$ cat src/rtl/wb_load_packer.sv
// Packs pairs of 32-bit Wishbone stream words into 64-bit load messages
// (first word in the low half) and buffers them in a small FIFO.
module wb_load_packer #(
   parameter  int unsigned DEPTH = 2,
   localparam int unsigned CNT_W = $clog2(DEPTH) + 1
) (
   input  logic             clk,
   input  logic             reset_n,
   input  logic [31:0]      word_recv_msg,
   input  logic             word_recv_val,
   output logic             word_recv_rdy,
   input  logic             flush,
   output logic [63:0]      load_send_msg,
   output logic             load_send_val,
   input  logic             load_send_rdy,
   output logic             partial,
   output logic [CNT_W-1:0] count
);

   localparam int unsigned WORD_W = 32;
   localparam int unsigned MSG_W  = 64;
   localparam int unsigned PTR_W  = $clog2(DEPTH);

   logic              active;
   logic [WORD_W-1:0] hold_lo;
   logic [PTR_W-1:0]  wr_ptr;
   logic [PTR_W-1:0]  rd_ptr;
   logic [MSG_W-1:0]  mem [DEPTH];
   logic              word_fire;
   logic              push;
   logic              pop;

   // A second word needs FIFO room now; a same-cycle pop does not count.
   assign word_recv_rdy = active && !flush && (!partial || (count < CNT_W'(DEPTH)));
   assign word_fire     = word_recv_val && word_recv_rdy;
   assign push          = word_fire && partial;
   assign pop           = load_send_val && load_send_rdy;
   assign load_send_val = (count != '0);
   assign load_send_msg = mem[rd_ptr];

   // Control state: active flag, half-word flag, pointers, occupancy.
   always_ff @(posedge clk or negedge reset_n) begin
      if (!reset_n) begin
         active  <= 1'b0;
         partial <= 1'b0;
         wr_ptr  <= '0;
         rd_ptr  <= '0;
         count   <= '0;
      end else begin
         active <= 1'b1;
         if (flush) begin
            partial <= 1'b0;
         end else if (word_fire) begin
            partial <= !partial;
         end
         if (push) begin
            wr_ptr <= wr_ptr + PTR_W'(1);
         end
         if (pop) begin
            rd_ptr <= rd_ptr + PTR_W'(1);
         end
         case ({push, pop})
            2'b10:   count <= count + CNT_W'(1);
            2'b01:   count <= count - CNT_W'(1);
            default: count <= count;
         endcase
      end
   end

   // Datapath storage is intentionally not reset.
   always_ff @(posedge clk) begin
      if (word_fire && !partial) begin
         hold_lo <= word_recv_msg;
      end
      if (push) begin
         mem[wr_ptr] <= {word_recv_msg, hold_lo};
      end
   end

endmodule

$ cat config.mk
export PLATFORM = ihp-sg13g2
export DESIGN_NAME = wb_load_packer
export DESIGN_NICKNAME = d
export VERILOG_FILES = /design/src/rtl/wb_load_packer.sv
export SDC_FILE = /design/constraint.sdc
export NUM_CORES = 1
export LEC_CHECK = 0
export BUFFER_PORTS_ARGS = -buffer_cell sg13g2_buf_2
export CORE_MARGIN = 20
export CORE_UTILIZATION = 56
export CTS_CLUSTER_DIAMETER = 40
export CTS_CLUSTER_SIZE = 7
export DETAILED_ROUTE_END_ITERATION = 12
export PLACE_DENSITY = 0.89
export RECOVER_POWER = 50
export REMOVE_ABC_BUFFERS = 1
export SLEW_MARGIN = 40
export SYNTH_ARGS = -nofsm -noshare
export SYNTH_HDL_FRONTEND = slang
export SYNTH_SLANG_ARGS = --single-unit
$ cat constraint.sdc
create_clock -name clk -period 1.1 [get_ports clk]
set_input_delay 0.165 -clock clk [delete_from_list [all_inputs] [get_ports clk]]
set_output_delay 0.165 -clock clk [all_outputs]
set_load 0.01 [all_outputs]
======== Word-level counts from Yosys, hierarchy flattened ========
Memory sizes are Yosys's and may differ from the RTL's.
Cells that the tools add are included.
word-level totals
  input port bits ......................... 37
  memories ................................ 1
  output and inout bits ................... 69
  bits in registers ....................... 38
  memory bits (writable) .................. 128
operators by class
  mux-type cells .......................... 5
  add/sub/neg operators ................... 4
  equality and inequality tests ........... 2
  reductions and logical operators ........ 12
  magnitude comparators ................... 1
memory list
  name  depth  width  read ports  clocked after memory_dff  write ports  RTL line  source
  mem   2      64     1           0                         1            28        logic [MSG_W-1:0] mem [DEPTH];
operators by type and width
  kind                   count
  $logic_and A1 B1 Y1    6
  $reduce_bool A2 Y1     3
  $mux W1                4
  $pmux W2 S2            1
  $add A1 B1 Y1 const B  2
  $add A2 B1 Y2 const B  1
  $eq A2 B1 Y1 const B   1
  $eq A2 B2 Y1 const B   1
  $logic_not A1 Y1       2
  $lt A2 B2 Y1 const B   1
  $sub A2 B1 Y2 const B  1
  $logic_or A1 B1 Y1     1

======== Logic depth before layout (Yosys ltp) ========
Gate-level depths: netlist (run 1).
  word-level depth ........................ 7
  mapped depth ............................ 5

======== Worst setup path after synthesis (run 1) ========
Ideal clock, no wire load.
  kind .................................... flip-flop to flip-flop
  start point ............................. reg active
  end point ............................... mem mem[0][10]
  data arrival time ....................... 0.886 ns
  data required time ...................... 0.978 ns
  buffers on the path ..................... 2
  cell stages (with the launch flop) ...... 6
  library setup time ...................... 0.122 ns
  slack ................................... 0.092 ns
  cell sequence ........................... dfrbpq_1 nand3b_1 nor3_2 buf_8 buf_16 mux2_1
between the ends
  cells in the longest elaborated chain, start to end .. 6
ends and longest elaborated chain
  what                               RTL line  source
  start, declared                    24        logic active;
  start signal, assigned             44        active <= 1'b0;
  start signal, assigned             50        active <= 1'b1;
  $logic_and A1 B1 Y1 (2 in series)  34        assign word_recv_rdy = active && !flush && (!partial || (count < CNT_W'(DEPTH)));
  $logic_and A1 B1 Y1                35        assign word_fire = word_recv_val && word_recv_rdy;
  $logic_and A1 B1 Y1                36        assign push = word_fire && partial;
  $mux W1                            75        if (push) begin
  $mux W1 (implied by the code)      76        mem[wr_ptr] <= {word_recv_msg, hold_lo};
  end, declared                      28
Every way passes these cells.

======== Worst setup path in the final report (run 1) ========
  start point ............................. reg rd_ptr
  end point ............................... out load_send_msg[56]
between the ends
  cells in the longest elaborated chain, start to end .. 1
ends and longest elaborated chain
  what                    RTL line  source
  start, declared         27        logic [PTR_W-1:0] rd_ptr;
  start signal, assigned  60        rd_ptr <= rd_ptr + PTR_W'(1);
  $mem_v2 Z2 W64          --
  end, declared           13        output logic [63:0] load_send_msg,
Every way passes these cells.

==> report_table.html, run 1 <==
<table>
<tr><th>Metric</th><th>Value</th></tr>
<tr><th colspan="2">Status</th></tr>
<tr><td>Status</td><td>complete, but fails checks</td></tr>
<tr><td>Violated checks</td><td>fanout limit, setup timing</td></tr>
<tr><th colspan="2">Pwr</th></tr>
<tr><td>Clock power share</td><td>29.1%</td></tr>
<tr><td>Pwr dens</td><td>~1200 mW/mm^2</td></tr>
<tr><td>Switching power</td><td>between 4000 and 5000 uW</td></tr>
<tr><td>Static Leak</td><td>between 0.4 and 0.5 uW</td></tr>
<tr><td>Switching power as a share of total power</td><td>between 10% and 20%</td></tr>
<tr><td>Portion of total power attributed to sequential cells</td><td>between 50% and 60%</td></tr>
<tr><td>Internal Dissipation</td><td>17500 uW</td></tr>
<tr><td>Combinational fraction of design power</td><td>between 20% and 30%</td></tr>
<tr><td>Highest ir drop seen on vdd</td><td>around 12 mV</td></tr>
<tr><th colspan="2">STA</th></tr>
<tr><td>Final min period</td><td>1.29 ns</td></tr>
<tr><td>Pins over their fanout limit</td><td>1</td></tr>
<tr><td>Clock skew</td><td>between 0.006 and 0.007 ns</td></tr>
<tr><td>Setup tns final</td><td>-16.19 ns</td></tr>
<tr><td>Transition at the pin with the smallest max-transition slack</td><td>0.190 ns</td></tr>
<tr><td>Final slew viol count</td><td>0</td></tr>
<tr><td>Unrepaired setup endpoints after global routing</td><td>true</td></tr>
<tr><td>Number of failing hold endpoints at the final stage</td><td>0</td></tr>
<tr><td>Setup slack after layout</td><td>-0.185 ns</td></tr>
<tr><td>Fmax</td><td>778 MHz</td></tr>
<tr><td>Endpoints failing setup</td><td>between 200 and 250</td></tr>
<tr><td>Final worst path period share</td><td>117%</td></tr>
<tr><td>Max-slew headroom</td><td>92.4%</td></tr>
<tr><th colspan="2">Worst setup path</th></tr>
<tr><td>Reg-to-reg critical path endpoint</td><td>mem[1][0]$_DFFE_PP_</td></tr>
<tr><td>Crit Reg-Reg Startpoint</td><td>active$_DFF_PN0_</td></tr>
<tr><td>Data arrival at the endpoint of the critical path</td><td>approximately 1.1 ns</td></tr>
<tr><td>Worst reg-to-reg path cell count</td><td>7</td></tr>
<tr><td>Instance count on the critical path</td><td>5</td></tr>
<tr><td>CP max-delay cell</td><td>sg13g2_dfrbpq_2</td></tr>
<tr><td>Critical path startpoint</td><td>rd_ptr$_DFFE_PN0P_</td></tr>
<tr><td>Kind of cell with the highest combined delay on the critical path</td><td>buffers and inverters</td></tr>
<tr><td>CP Capture Point</td><td>load_send_msg[56]</td></tr>
<tr><td>Buffers plus inverters on the worst setup path</td><td>4</td></tr>
<tr><td>Crit Path Max Fanout</td><td>8</td></tr>
<tr><td>WP data required</td><td>between 0.9 and 1 ns</td></tr>
<tr><td>Critical Path End Type</td><td>primary output</td></tr>
<tr><td>CP Class</td><td>reg2out</td></tr>
<tr><td>Cell-by-cell trace of the critical path</td><td>buf_1 &gt; buf_8 &gt; buf_16 &gt; mux2_1 &gt; buf_2</td></tr>
<tr><td>Setup slack of the most critical reg-to-reg path</td><td>-0.12 ns</td></tr>
<tr><td>Worst stage delay on the critical path</td><td>between 0.2 and 0.25 ns</td></tr>
<tr><td>Kind of start point of the critical path</td><td>flop</td></tr>
<tr><th colspan="2">Clock tree</th></tr>
<tr><td>Insertion delay of the later-clocked pin in the worst-skew pair</td><td>roughly 0.37 ns</td></tr>
<tr><td>TritonCTS clock tree</td><td>done</td></tr>
<tr><td>Buffer levels on the longest clock path</td><td>3</td></tr>
<tr><td>Clock net sink count</td><td>about 170</td></tr>
<tr><td>Root Buffer</td><td>sg13g2_buf_8</td></tr>
<tr><td>H-tree levels</td><td>5</td></tr>
<tr><td>Clock edge transition at the registers on the reported setup and hold paths</td><td>around 0.03 ns</td></tr>
<tr><td>Total CTS buffers</td><td>49</td></tr>
<tr><th colspan="2">Synth</th></tr>
<tr><td>Post-Synthesis Mean Instance Area</td><td>30.0 sq um</td></tr>
<tr><td>Number of warnings reported in the yosys synthesis log</td><td>1</td></tr>
<tr><td>Synthesized instance count</td><td>around 440</td></tr>
<tr><td>Register bit count reported by yosys</td><td>between 150 and 200</td></tr>
<tr><td>Sequential share of the synthesized area</td><td>approximately three fifths</td></tr>
<tr><td>Main area contributors after synthesis</td><td>sg13g2_dfrbpq_1 62%, sg13g2_mux2_1 31%, sg13g2_buf_16 4.1%</td></tr>
<tr><td>Netlist area before placement</td><td>between 0.01 and 0.015 sq mm</td></tr>
<tr><td>Synth top area share</td><td>61.8%</td></tr>
<tr><td>Area leader, netlist</td><td>sg13g2_dfrbpq_1</td></tr>
<tr><td>Yosys cell types</td><td>20</td></tr>
<tr><th colspan="2">Drt</th></tr>
<tr><td>DR vias</td><td>about 4600</td></tr>
<tr><td>Metal3 wire length</td><td>between 10000 and 15000 um</td></tr>
<tr><td>DR WL Metal4</td><td>496 um</td></tr>
<tr><td>Vias per inst</td><td>approximately 5.5</td></tr>
<tr><td>Antenna Violating Nets Remaining</td><td>0</td></tr>
<tr><td>Drt first pass iters</td><td>4</td></tr>
<tr><td>Post-detailed-route wirelength per cell</td><td>around 31 um</td></tr>
<tr><td>Detailed-route DRC error count</td><td>0</td></tr>
<tr><td>Number of DRC violations after detailed-routing iteration 0</td><td>198</td></tr>
<tr><td>Routed Metal2 length</td><td>~15000 um</td></tr>
<tr><td>Routed Wire Length</td><td>about 26000 um</td></tr>
<tr><th colspan="2">Placed design</th></tr>
<tr><td>Quantity of I/O buffers inserted on ports</td><td>around 110</td></tr>
<tr><td>Half-perimeter wire length of the detailed placement result</td><td>16600 um</td></tr>
<tr><td>Total cell area at the placement stage</td><td>0.0154 sq mm</td></tr>
<tr><td>Worst Setup Slack post-DPL</td><td>-0.0999 ns</td></tr>
<tr><td>Placed instance count</td><td>734</td></tr>
<tr><td>RePlAce Congestion</td><td>between 0.5 and 0.6</td></tr>
<tr><th colspan="2">Floorplan</th></tr>
<tr><td>Total die area</td><td>approximately 0.037 sq mm</td></tr>
<tr><td>Tap cell instance count</td><td>0</td></tr>
<tr><td>Num ports</td><td>around 110</td></tr>
<tr><td>Starting density of the core</td><td>58.3%</td></tr>
<tr><td>Number of standard-cell rows in the floorplan</td><td>39</td></tr>
<tr><td>Die Width</td><td>~190 um</td></tr>
<tr><td>Die outline height</td><td>slightly below 200 um</td></tr>
<tr><td>Placeable Area</td><td>around 0.023 sq mm</td></tr>
<tr><th colspan="2">GRT</th></tr>
<tr><td>Via count of the first global-routing pass</td><td>5016</td></tr>
<tr><td>GR Overflow Total</td><td>0</td></tr>
<tr><td>Pin count of the biggest net entering global routing</td><td>17</td></tr>
<tr><td>Global-route wire length before repair</td><td>between 30000 and 40000 um</td></tr>
<tr><td>Combined global-route utilization of all metal layers</td><td>under 10%</td></tr>
<tr><td>Global Route Metal4 Usage</td><td>less than 1%</td></tr>
<tr><td>Initial antenna violation count</td><td>0</td></tr>
<tr><td>Global-route track usage on Metal2</td><td>between 20 and 25%</td></tr>
<tr><td>Metal3 Usage GRT</td><td>12.9%</td></tr>
<tr><td>Most heavily used metal layer in global routing</td><td>Metal2</td></tr>
<tr><th colspan="2">Layout</th></tr>
<tr><td>Count of placed standard cells in the final layout, fillers left out</td><td>between 800 and 900</td></tr>
<tr><td>Count of antenna diodes in the layout</td><td>0</td></tr>
<tr><td>Fraction of layout cells with a size suffix above 1</td><td>between 20% and 30%</td></tr>
<tr><td>Leading cell type in the layout, fill and taps excluded</td><td>sg13g2_mux2_1</td></tr>
<tr><td>Fin area</td><td>between 0.015 and 0.02 sq mm</td></tr>
<tr><td>Area growth from synthesis to layout</td><td>40.7%</td></tr>
<tr><td>Number of nets in the finished design</td><td>877</td></tr>
<tr><td>End-of-flow core utilization</td><td>around 82%</td></tr>
<tr><td>Commonest cells after routing, fill and taps aside</td><td>222 x sg13g2_mux2_1, 165 x sg13g2_dfrbpq_1, 161 x sg13g2_tiehi</td></tr>
<tr><th colspan="2">Flow run</th></tr>
<tr><td>Max Cap Violations</td><td>0</td></tr>
<tr><th colspan="2">Hold path</th></tr>
<tr><td>Path type of the worst min-delay path</td><td>in2reg</td></tr>
</table>
[sequential cells by signal, indices dropped and copies added, names as in the netlist]
name / flops
wr_ptr: 1
rd_ptr: 1
count: 2
partial: 1
mem: 128
active: 1
hold_lo: 32
[through the flow]
stage	power [uW]	hold WS, ns
after floorplan	13100	0.218
after global placement	14400	0.308
after detailed placement	14600	0.309
after CTS	21500	0.00155
after global routing	22400	0.00429
final	21700	0.0152
[synth_stat cells, drive strengths merged]
cell type  number
a21o            1
a21oi           3
buf            24
dfrbpq        166
inv             1
mux2          224
nand2           3
nand2b          3
nand3b          1
nor2            2
nor2b           3
nor3            2
or2             1
tiehi           1
xnor2           3
[power groups by stage]
stage               logic, uW  registers (uW)  clock network, uW
finish                   4440           11000               6330
global route             4740           11100               6630
CTS                      4220           10900               6330
detailed placement       3600           11000                  0
global placement         3520           10900                  0
floorplan                2240           10900                  0
[how the worst min path moves through the flow]
stage          slack, ns                    to                 start  depth (start not counted)
2_1_floorplan       0.22   partial$_DFFE_PN0P_                 flush                          1
3_3_place_gp        0.31  mem[0][35]$_DFFE_PP_  mem[0][35]$_DFFE_PP_                          1
3_5_place_dp        0.31   mem[0][5]$_DFFE_PP_   mem[0][5]$_DFFE_PP_                          1
4_1_cts            0.002  mem[0][59]$_DFFE_PP_     word_recv_msg[27]                          2
5_1_grt            0.004  mem[1][51]$_DFFE_PP_     word_recv_msg[19]                          2
6_report            0.02  mem[0][51]$_DFFE_PP_     word_recv_msg[19]                          2
[routing by layer]
metal	part of all wire, %	up-vias
Metal1	-	2372
Metal4	1.9	0
Metal3	39	62
Metal2	59	2170
Metal5	0	-
[cell families (layout without fill, tap and decap cells)]
kind of cell    Yosys count  in the layout  synth area share, %
xor+xnor                  3              3                0.331
simple gates             15             15                 1.13
mux                     224            224                 30.9
other cells               1            161               0.0551
buf+inv                  25            271                 5.47
flops                   166            166                 61.8
compound gates            4              4                0.303
[area by class of cell]
type | count | area (sq um)
tie | 161 | 1170
timing repair buffer | 215 | 3360
clock inverter | 6 | 32.7
inverter | 1 | 5.44
clock buffer | 49 | 1500
fill | 690 | 4060
multi-input combinational | 246 | 4310
sequential | 166 | 8130
[repair_timing]
action                                 4_1_cts  5_1_grt
setup buffers                               12       17
pin swaps                                    2        4
setup endpoints to repair                  116      194
gates resized for setup                     28       50
endpoints found under the hold margin       56        4
hold buffers                                25        3
Note: power is estimated with default switching activity, not from simulation.
==> run 2: changes to the inputs <==
BUFFER_PORTS_ARGS = -buffer_cell sg13g2_buf_4   (was -buffer_cell sg13g2_buf_2)
==> report_table.html, run 2 (synthesis gave the netlist of run 1 again) <==
<table>
<tr><th>Metric</th><th>Value</th></tr>
<tr><th colspan="2">Drt</th></tr>
<tr><td>Metal3 wire length</td><td>9740 um (-5.1%)</td></tr>
<tr><td>Vias per inst</td><td>5.28 (-3.1%)</td></tr>
<tr><td>Detailed-route DRC error count</td><td>0 (unchanged)</td></tr>
<tr><td>Number of DRC violations after detailed-routing iteration 0</td><td>168 (-15%)</td></tr>
<tr><td>Routed Metal2 length</td><td>14100 um (-8.3%)</td></tr>
<tr><td>Routed Wire Length</td><td>24000 um (-8.2%)</td></tr>
<tr><td>Post-detailed-route wirelength per cell</td><td>28.8 um (-7.2%)</td></tr>
<tr><td>DR WL Metal4</td><td>170 um (-66%)</td></tr>
<tr><td>Drt first pass iters</td><td>4 (unchanged)</td></tr>
<tr><td>Antenna Violating Nets Remaining</td><td>0 (unchanged)</td></tr>
<tr><td>DR vias</td><td>4412 (-4.2%)</td></tr>
<tr><th colspan="2">Layout</th></tr>
<tr><td>Area growth from synthesis to layout</td><td>41.4%</td></tr>
<tr><td>Fillers</td><td>693 (+0.43%)</td></tr>
<tr><td>Biggest regs</td><td>mem x128, hold_lo x32, count x2</td></tr>
<tr><td>Commonest cells after routing, fill and taps aside</td><td>222 x sg13g2_mux2_1, 165 x sg13g2_dfrbpq_1, 161 x sg13g2_tiehi</td></tr>
<tr><td>Number of flip-flops in the largest register</td><td>128 (unchanged)</td></tr>
<tr><td>Fin area</td><td>0.0186 sq mm (+0.53%)</td></tr>
<tr><td>Fraction of layout cells with a size suffix above 1</td><td>24.4% (-0.57 points)</td></tr>
<tr><td>Biggest register</td><td>mem</td></tr>
<tr><td>Number of nets in the finished design</td><td>868 (-1.0%)</td></tr>
<tr><td>Leading cell type in the layout, fill and taps excluded</td><td>sg13g2_mux2_1</td></tr>
<tr><td>Count of antenna diodes in the layout</td><td>0 (unchanged)</td></tr>
<tr><th colspan="2">GRT</th></tr>
<tr><td>Initial antenna violation count</td><td>0 (unchanged)</td></tr>
<tr><td>Pin count of the biggest net entering global routing</td><td>17 (unchanged)</td></tr>
<tr><td>Combined global-route utilization of all metal layers</td><td>8.63% (unchanged)</td></tr>
<tr><td>Via count of the first global-routing pass</td><td>4949 (-1.3%)</td></tr>
<tr><td>Global-route wire length before repair</td><td>36200 um (+0.40%)</td></tr>
<tr><td>GR Overflow Total</td><td>0 (unchanged)</td></tr>
<tr><th colspan="2">Worst setup path</th></tr>
<tr><td>CP Class</td><td>reg2out</td></tr>
<tr><td>Kind of cell with the highest combined delay on the critical path</td><td>buffers and inverters</td></tr>
<tr><td>Most frequent cell on the critical path</td><td>sg13g2_buf_8</td></tr>
<tr><td>Cell-by-cell trace of the critical path</td><td>buf_8 &gt; buf_8 &gt; mux2_1 &gt; buf_4</td></tr>
<tr><td>Data arrival at the endpoint of the critical path</td><td>1.06 ns (-0.06 ns)</td></tr>
<tr><td>Crit Path Max Fanout</td><td>8 (unchanged)</td></tr>
<tr><td>Critical Path End Type</td><td>primary output</td></tr>
<tr><td>Worst stage delay on the critical path</td><td>0.22 ns (about the same)</td></tr>
<tr><td>WP data required</td><td>0.94 ns (about the same)</td></tr>
<tr><td>Buffers plus inverters on the worst setup path</td><td>3 (-1)</td></tr>
<tr><td>Kind of start point of the critical path</td><td>flop</td></tr>
<tr><td>CP max-delay cell</td><td>sg13g2_dfrbpq_2</td></tr>
<tr><th colspan="2">Floorplan</th></tr>
<tr><td>Starting density of the core</td><td>58.3% (unchanged)</td></tr>
<tr><td>Placeable Area</td><td>0.0226 sq mm (unchanged)</td></tr>
<tr><td>Total die area</td><td>0.0374 sq mm (unchanged)</td></tr>
<tr><td>Num ports</td><td>106 (unchanged)</td></tr>
<tr><td>Tap cell instance count</td><td>0 (unchanged)</td></tr>
<tr><td>Die outline height</td><td>193 um (unchanged)</td></tr>
<tr><td>Number of standard-cell rows in the floorplan</td><td>39 (unchanged)</td></tr>
<tr><td>Die Width</td><td>193 um (unchanged)</td></tr>
<tr><th colspan="2">Pwr</th></tr>
<tr><td>Pwr dens</td><td>1170 mW/mm^2 (-0.19%)</td></tr>
<tr><td>Total power after layout</td><td>21800 uW (+0.33%)</td></tr>
<tr><td>Static Leak</td><td>0.455 uW (-1.7%)</td></tr>
<tr><td>Highest ir drop seen on vdd</td><td>16.0 mV (+33%)</td></tr>
<tr><th colspan="2">STA</th></tr>
<tr><td>Final worst path period share</td><td>112% (-5.1 points)</td></tr>
<tr><td>Transition at the pin with the smallest max-transition slack</td><td>0.193 ns (+0.00280 ns)</td></tr>
<tr><td>Setup slack after layout</td><td>-0.129 ns (+0.0566 ns)</td></tr>
<tr><td>Number of failing hold endpoints at the final stage</td><td>0 (unchanged)</td></tr>
<tr><td>Endpoints failing setup</td><td>151 (-27%)</td></tr>
<tr><td>Clock skew</td><td>0.0194 ns (+0.0127 ns)</td></tr>
<tr><td>Pins over their fanout limit</td><td>1 (unchanged)</td></tr>
<tr><td>Final min period</td><td>1.23 ns (-0.0566 ns)</td></tr>
<tr><td>Unrepaired setup endpoints after global routing</td><td>true</td></tr>
<tr><td>Final slew viol count</td><td>0 (unchanged)</td></tr>
<tr><td>Fmax</td><td>814 MHz (+4.6%)</td></tr>
<tr><td>Max-slew headroom</td><td>92.3% (-0.11 points)</td></tr>
<tr><th colspan="2">Hold path</th></tr>
<tr><td>Path type of the worst min-delay path</td><td>in2reg</td></tr>
<tr><th colspan="2">Clock tree</th></tr>
<tr><td>Root Buffer</td><td>sg13g2_buf_8</td></tr>
<tr><td>TritonCTS clock tree</td><td>done</td></tr>
<tr><td>Insertion delay of the later-clocked pin in the worst-skew pair</td><td>0.38 ns (about the same)</td></tr>
<tr><td>Clock net sink count</td><td>166 (unchanged)</td></tr>
<tr><td>Buffer levels on the longest clock path</td><td>3 (unchanged)</td></tr>
<tr><td>H-tree levels</td><td>5 (unchanged)</td></tr>
<tr><td>Total CTS buffers</td><td>49 (unchanged)</td></tr>
<tr><td>Clock edge transition at the registers on the reported setup and hold paths</td><td>0.03 ns (about the same)</td></tr>
<tr><th colspan="2">Status</th></tr>
<tr><td>Status</td><td>complete, but fails checks</td></tr>
<tr><td>Violated checks</td><td>fanout limit, setup timing</td></tr>
<tr><th colspan="2">Placed design</th></tr>
<tr><td>Total cell area at the placement stage</td><td>0.0160 sq mm (+4.0%)</td></tr>
<tr><td>Quantity of I/O buffers inserted on ports</td><td>105 (unchanged)</td></tr>
<tr><td>Half-perimeter wire length of the detailed placement result</td><td>16600 um (-0.39%)</td></tr>
<tr><td>RePlAce Congestion</td><td>0.541 (-0.50%)</td></tr>
<tr><th colspan="2">Flow run</th></tr>
<tr><td>Max Cap Violations</td><td>0 (unchanged)</td></tr>
</table>
-- run 2: final timing paths --
check,endpoint,start,cells past startpoint,slack (ns)
min,partial$_DFFE_PN0P_,word_recv_val,4,0.06
max reg2reg,hold_lo[18]$_DFFE_PP_,active$_DFF_PN0_,7,-0.07
min in group asynchronous,active$_DFF_PN0_,reset_n,2,0.46
max in group asynchronous,wr_ptr$_DFFE_PN0P_,reset_n,2,0.62
min reg2reg,mem[1][32]$_DFFE_PP_,mem[1][32]$_DFFE_PP_,1,0.31
max,load_send_msg[34],rd_ptr$_DFFE_PN0P_,4,-0.13
-- run 2: per-layer routing --
layer / track usage [%] / up-vias / part of all wire (%)
Metal5: 0 / - / 0
Metal4: 0 / 0 / 0.71
Metal3: 12.4 / 33 / 41
Metal2: 23.4 / 2042 / 59
Metal1: - / 2337 / -
-- run 2: where the power goes --
group / internal, uW / total, uW / switching (uW)
combinational: 3060 / 4550 / 1490
clock: 4330 / 6330 / 2000
sequential: 10300 / 10900 / 622
total: 17700 / 21800 / 4120
-- run 2: cell type report --
cell class | count | area, sq um | area share, %
timing repair buffer | 206 | 3470 | 18.6
multi-input combinational | 246 | 4300 | 23.1
sequential | 166 | 8130 | 43.7
clock inverter | 6 | 32.7 | 0.175
tie | 161 | 1170 | 6.28
clock buffer | 49 | 1500 | 8.08
inverter | 1 | 5.44 | 0.0292
-- run 2: tightest hold or removal path, delay by kind of cell --
family | cells | cell delay [ns]
AND/OR/NAND/NOR | 2 | 0.12
AO/OA/AOI/OAI | 1 | 0.05
buffers and inverters | 1 | 0.06
-- run 2: repair_timing --
item                       in CTS  in global routing
hold buffers                   35                  0
hold endpoints to repair       93                  0
setup endpoints to repair      65                166
gates resized for setup        17                 27
gates cloned                    0                  0
setup buffers                   7                  7
pin swaps                       0                  3
-- run 2: stage by stage --
| step | instances | setup slack, ns | util (%) | setup TNS, ns | hold slack (ns) |
|---|---|---|---|---|---|
| floorplan | 574 | -1.33 | - | -210.04 | 0.218 |
| global route | 835 | -0.191 | 82.4 | -17.73 | 0.0818 |
| global placement | 732 | -0.0567 | 70.9 | -3.42 | 0.308 |
| CTS | 829 | -0.149 | 81.1 | -7.57 | 0.0501 |
| finish | 835 | -0.129 | 82.4 | -8.70 | 0.0616 |
| detailed placement | 732 | -0.0591 | 70.9 | -2.20 | 0.310 |
==> run 3: changes to the inputs <==
CTS_BUF_LIST = sg13g2_buf_16   (was default)
GPL_TIMING_DRIVEN = 0   (was default)
==> report_table.html, run 3 (synthesis gave the netlist of run 1 again) <==
<table>
<tr><th>Metric</th><th>Value</th></tr>
<tr><th colspan="2">STA</th></tr>
<tr><td>Final worst path period share</td><td>111% (-0.24 points)</td></tr>
<tr><td>Setup slack after layout</td><td>-0.126 ns (+0.00259 ns)</td></tr>
<tr><td>Fmax</td><td>816 MHz (+0.21%)</td></tr>
<tr><td>Transition at the pin with the smallest max-transition slack</td><td>0.195 ns (+0.00252 ns)</td></tr>
<tr><td>Max-slew headroom</td><td>92.2% (-0.10 points)</td></tr>
<tr><td>Clock skew</td><td>0.0174 ns (-0.00203 ns)</td></tr>
<tr><td>Final min period</td><td>1.23 ns (-0.00259 ns)</td></tr>
<tr><td>Pins over their fanout limit</td><td>1 (unchanged)</td></tr>
<tr><td>Endpoints failing setup</td><td>174 (+15%)</td></tr>
<tr><td>Final slew viol count</td><td>0 (unchanged)</td></tr>
<tr><td>Unrepaired setup endpoints after global routing</td><td>true</td></tr>
<tr><td>Number of failing hold endpoints at the final stage</td><td>0 (unchanged)</td></tr>
<tr><th colspan="2">Layout</th></tr>
<tr><td>Area growth from synthesis to layout</td><td>52.6%</td></tr>
<tr><td>Biggest register</td><td>mem</td></tr>
<tr><td>Leading cell type in the layout, fill and taps excluded</td><td>sg13g2_mux2_1</td></tr>
<tr><td>Number of nets in the finished design</td><td>862 (-0.69%)</td></tr>
<tr><td>Number of flip-flops in the largest register</td><td>128 (unchanged)</td></tr>
<tr><td>Biggest regs</td><td>mem x128, hold_lo x32, count x2</td></tr>
<tr><td>End-of-flow core utilization</td><td>88.9% (+6.5 points)</td></tr>
<tr><td>Commonest cells after routing, fill and taps aside</td><td>221 x sg13g2_mux2_1, 162 x sg13g2_dfrbpq_1, 161 x sg13g2_tiehi</td></tr>
<tr><td>Count of antenna diodes in the layout</td><td>0 (unchanged)</td></tr>
<tr><td>Count of placed standard cells in the final layout, fillers left out</td><td>829 (-0.72%)</td></tr>
<tr><td>Fraction of layout cells with a size suffix above 1</td><td>29.0% (+4.5 points)</td></tr>
<tr><th colspan="2">Pwr</th></tr>
<tr><td>Pwr dens</td><td>1260 mW/mm^2 (+7.5%)</td></tr>
<tr><td>Static Leak</td><td>0.427 uW (-6.1%)</td></tr>
<tr><td>Internal Dissipation</td><td>20300 uW (+15%)</td></tr>
<tr><td>Portion of total power attributed to sequential cells</td><td>43.5% (-6.6 points)</td></tr>
<tr><td>Switching power as a share of total power</td><td>19.6% (+0.74 points)</td></tr>
<tr><td>Switching power</td><td>4960 uW (+20%)</td></tr>
<tr><td>Clock power share</td><td>35.4% (+6.3 points)</td></tr>
<tr><td>Highest ir drop seen on vdd</td><td>16.8 mV (+4.7%)</td></tr>
<tr><td>Combinational fraction of design power</td><td>21.1% (+0.2 points)</td></tr>
<tr><th colspan="2">Floorplan</th></tr>
<tr><td>Placeable Area</td><td>0.0226 sq mm (unchanged)</td></tr>
<tr><td>Number of standard-cell rows in the floorplan</td><td>39 (unchanged)</td></tr>
<tr><td>Die outline height</td><td>193 um (unchanged)</td></tr>
<tr><td>Tap cell instance count</td><td>0 (unchanged)</td></tr>
<tr><td>Total die area</td><td>0.0374 sq mm (unchanged)</td></tr>
<tr><td>Starting density of the core</td><td>58.3% (unchanged)</td></tr>
<tr><td>Num ports</td><td>106 (unchanged)</td></tr>
<tr><td>Die Width</td><td>193 um (unchanged)</td></tr>
<tr><th colspan="2">Status</th></tr>
<tr><td>Violated checks</td><td>fanout limit, setup timing</td></tr>
<tr><td>Status</td><td>complete, but fails checks</td></tr>
<tr><th colspan="2">GRT</th></tr>
<tr><td>Combined global-route utilization of all metal layers</td><td>9.80% (+1.2 points)</td></tr>
<tr><td>Global-route wire length before repair</td><td>40300 um (+11%)</td></tr>
<tr><td>GR Overflow Total</td><td>0 (unchanged)</td></tr>
<tr><td>Pin count of the biggest net entering global routing</td><td>17 (unchanged)</td></tr>
<tr><td>Initial antenna violation count</td><td>0 (unchanged)</td></tr>
<tr><td>Via count of the first global-routing pass</td><td>5132 (+3.7%)</td></tr>
<tr><th colspan="2">Worst setup path</th></tr>
<tr><td>Crit Path Max Fanout</td><td>8 (unchanged)</td></tr>
<tr><td>Setup slack of the most critical reg-to-reg path</td><td>-0.13 ns (-0.06 ns)</td></tr>
<tr><td>Worst stage delay on the critical path</td><td>0.20 ns (-0.02 ns)</td></tr>
<tr><td>Worst reg-to-reg path cell count</td><td>9 (+2)</td></tr>
<tr><td>Data arrival at the endpoint of the critical path</td><td>1.39 ns (+0.33 ns)</td></tr>
<tr><td>WP data required</td><td>1.27 ns (+0.33 ns)</td></tr>
<tr><td>Kind of cell with the highest combined delay on the critical path</td><td>buffers and inverters</td></tr>
<tr><td>Kind of start point of the critical path</td><td>flop</td></tr>
<tr><td>Critical path startpoint</td><td>active$_DFF_PN0_</td></tr>
<tr><td>CP Class</td><td>reg2reg</td></tr>
<tr><td>Buffers plus inverters on the worst setup path</td><td>6 (+3)</td></tr>
<tr><td>Instance count on the critical path</td><td>9 (+5)</td></tr>
<tr><td>CP max-delay cell</td><td>sg13g2_dfrbpq_2</td></tr>
<tr><td>Most frequent cell on the critical path</td><td>sg13g2_buf_16</td></tr>
<tr><td>Reg-to-reg critical path endpoint</td><td>mem[1][35]$_DFFE_PP_</td></tr>
<tr><td>Crit Reg-Reg Startpoint</td><td>active$_DFF_PN0_</td></tr>
<tr><td>Critical Path End Type</td><td>flop</td></tr>
<tr><td>Cell-by-cell trace of the critical path</td><td>nand3b_1 &gt; buf_4 &gt; nor3_2 &gt; buf_8 &gt; buf_16 &gt; buf_16 &gt; buf_16 &gt; buf_16 &gt; mux2_1</td></tr>
<tr><td>CP Capture Point</td><td>mem[1][35]$_DFFE_PP_</td></tr>
<tr><th colspan="2">Drt</th></tr>
<tr><td>Detailed-route DRC error count</td><td>0 (unchanged)</td></tr>
<tr><td>Vias per inst</td><td>5.79 (+9.5%)</td></tr>
<tr><td>Number of DRC violations after detailed-routing iteration 0</td><td>317 (+89%)</td></tr>
<tr><td>Drt first pass iters</td><td>5 (+1)</td></tr>
<tr><td>Antenna Violating Nets Remaining</td><td>0 (unchanged)</td></tr>
<tr><td>DR vias</td><td>4798 (+8.7%)</td></tr>
<tr><td>Post-detailed-route wirelength per cell</td><td>36.3 um (+26%)</td></tr>
<tr><td>Routed Wire Length</td><td>30100 um (+25%)</td></tr>
<tr><th colspan="2">Flow run</th></tr>
<tr><td>Max Cap Violations</td><td>0 (unchanged)</td></tr>
<tr><th colspan="2">Clock tree</th></tr>
<tr><td>TritonCTS clock tree</td><td>done</td></tr>
<tr><td>Total CTS buffers</td><td>49 (unchanged)</td></tr>
<tr><td>Buffer levels on the longest clock path</td><td>3 (unchanged)</td></tr>
<tr><td>H-tree levels</td><td>5 (unchanged)</td></tr>
<tr><td>Clock net sink count</td><td>166 (unchanged)</td></tr>
<tr><td>Root Buffer</td><td>sg13g2_buf_16</td></tr>
<tr><td>Insertion delay of the later-clocked pin in the worst-skew pair</td><td>0.29 ns (-0.09 ns)</td></tr>
<tr><td>Clock edge transition at the registers on the reported setup and hold paths</td><td>0.02 ns (about the same)</td></tr>
<tr><th colspan="2">Placed design</th></tr>
<tr><td>Quantity of I/O buffers inserted on ports</td><td>105 (unchanged)</td></tr>
<tr><td>Half-perimeter wire length of the detailed placement result</td><td>16500 um (-0.30%)</td></tr>
<tr><td>Placed instance count</td><td>717 (-2.0%)</td></tr>
<tr><td>RePlAce Congestion</td><td>0.542 (+0.24%)</td></tr>
<tr><th colspan="2">Hold path</th></tr>
<tr><td>Start point of the worst min-delay path</td><td>word_recv_msg[22]</td></tr>
<tr><td>Path type of the worst min-delay path</td><td>in2reg</td></tr>
</table>
[run 3: per-layer routing]
layer | up-vias | track usage [%] | wire length (um)
Metal5 | - | 0 | 0
Metal4 | 0 | 0.241 | 863
Metal3 | 113 | 14.0 | 11700
Metal2 | 2352 | 26.4 | 17600
Metal1 | 2333 | - | -
[run 3: worst min-delay path by stage]
stage	to	slack, ns	cells after the start
2_1_floorplan	partial$_DFFE_PN0P_	0.22	1
3_3_place_gp	partial$_DFFE_PN0P_	0.30	2
3_5_place_dp	partial$_DFFE_PN0P_	0.30	2
4_1_cts	hold_lo[22]$_DFFE_PP_	0.04	2
5_1_grt	hold_lo[22]$_DFFE_PP_	0.03	2
6_report	hold_lo[22]$_DFFE_PP_	0.08	2
[run 3: layout make-up]
cell class                 count  area [sq um]
inverter                       1          5.44
clock inverter                 6          32.7
tie                          161          1170
clock buffer                  49          2220
fill                         517          2490
sequential                   166          8140
multi-input combinational    246          4300
timing repair buffer         200          4210
[run 3: power by group through the flow]
stage | Clock, uW | Sequential (uW) | Combinational, uW
2_1_floorplan | 0 | 10900 | 2240
3_3_place_gp | 0 | 11000 | 3290
3_5_place_dp | 0 | 10900 | 3880
4_1_cts | 8850 | 10900 | 5020
5_1_grt | 9240 | 11100 | 5620
6_report | 8940 | 11000 | 5330
[run 3: timing repair]
| action | CTS | global route |
|---|---|---|
| setup buffers | 32 | 31 |
| hold buffers | 1 | 0 |
| pin swaps | 4 | 2 |
| gates resized for setup | 137 | 68 |
| endpoints found under the hold margin | 1 | 0 |
| setup endpoints to repair | 222 | 199 |
[run 3: per-stage QoR]
step | setup slack (ns) | TNS, ns | instance area (sq um) | power, uW | hold WS, ns
finish | -0.126 | -9.49 | 20100 | 25300 | 0.0753
global placement | -2.33 | -391.20 | 15100 | 14300 | 0.297
global route | -0.166 | -19.80 | 20100 | 26000 | 0.0300
detailed placement | -0.707 | -79.15 | 15400 | 14800 | 0.298
CTS | -0.108 | -4.37 | 19200 | 24800 | 0.0363
floorplan | -1.33 | -210.04 | 13600 | 13100 | 0.218
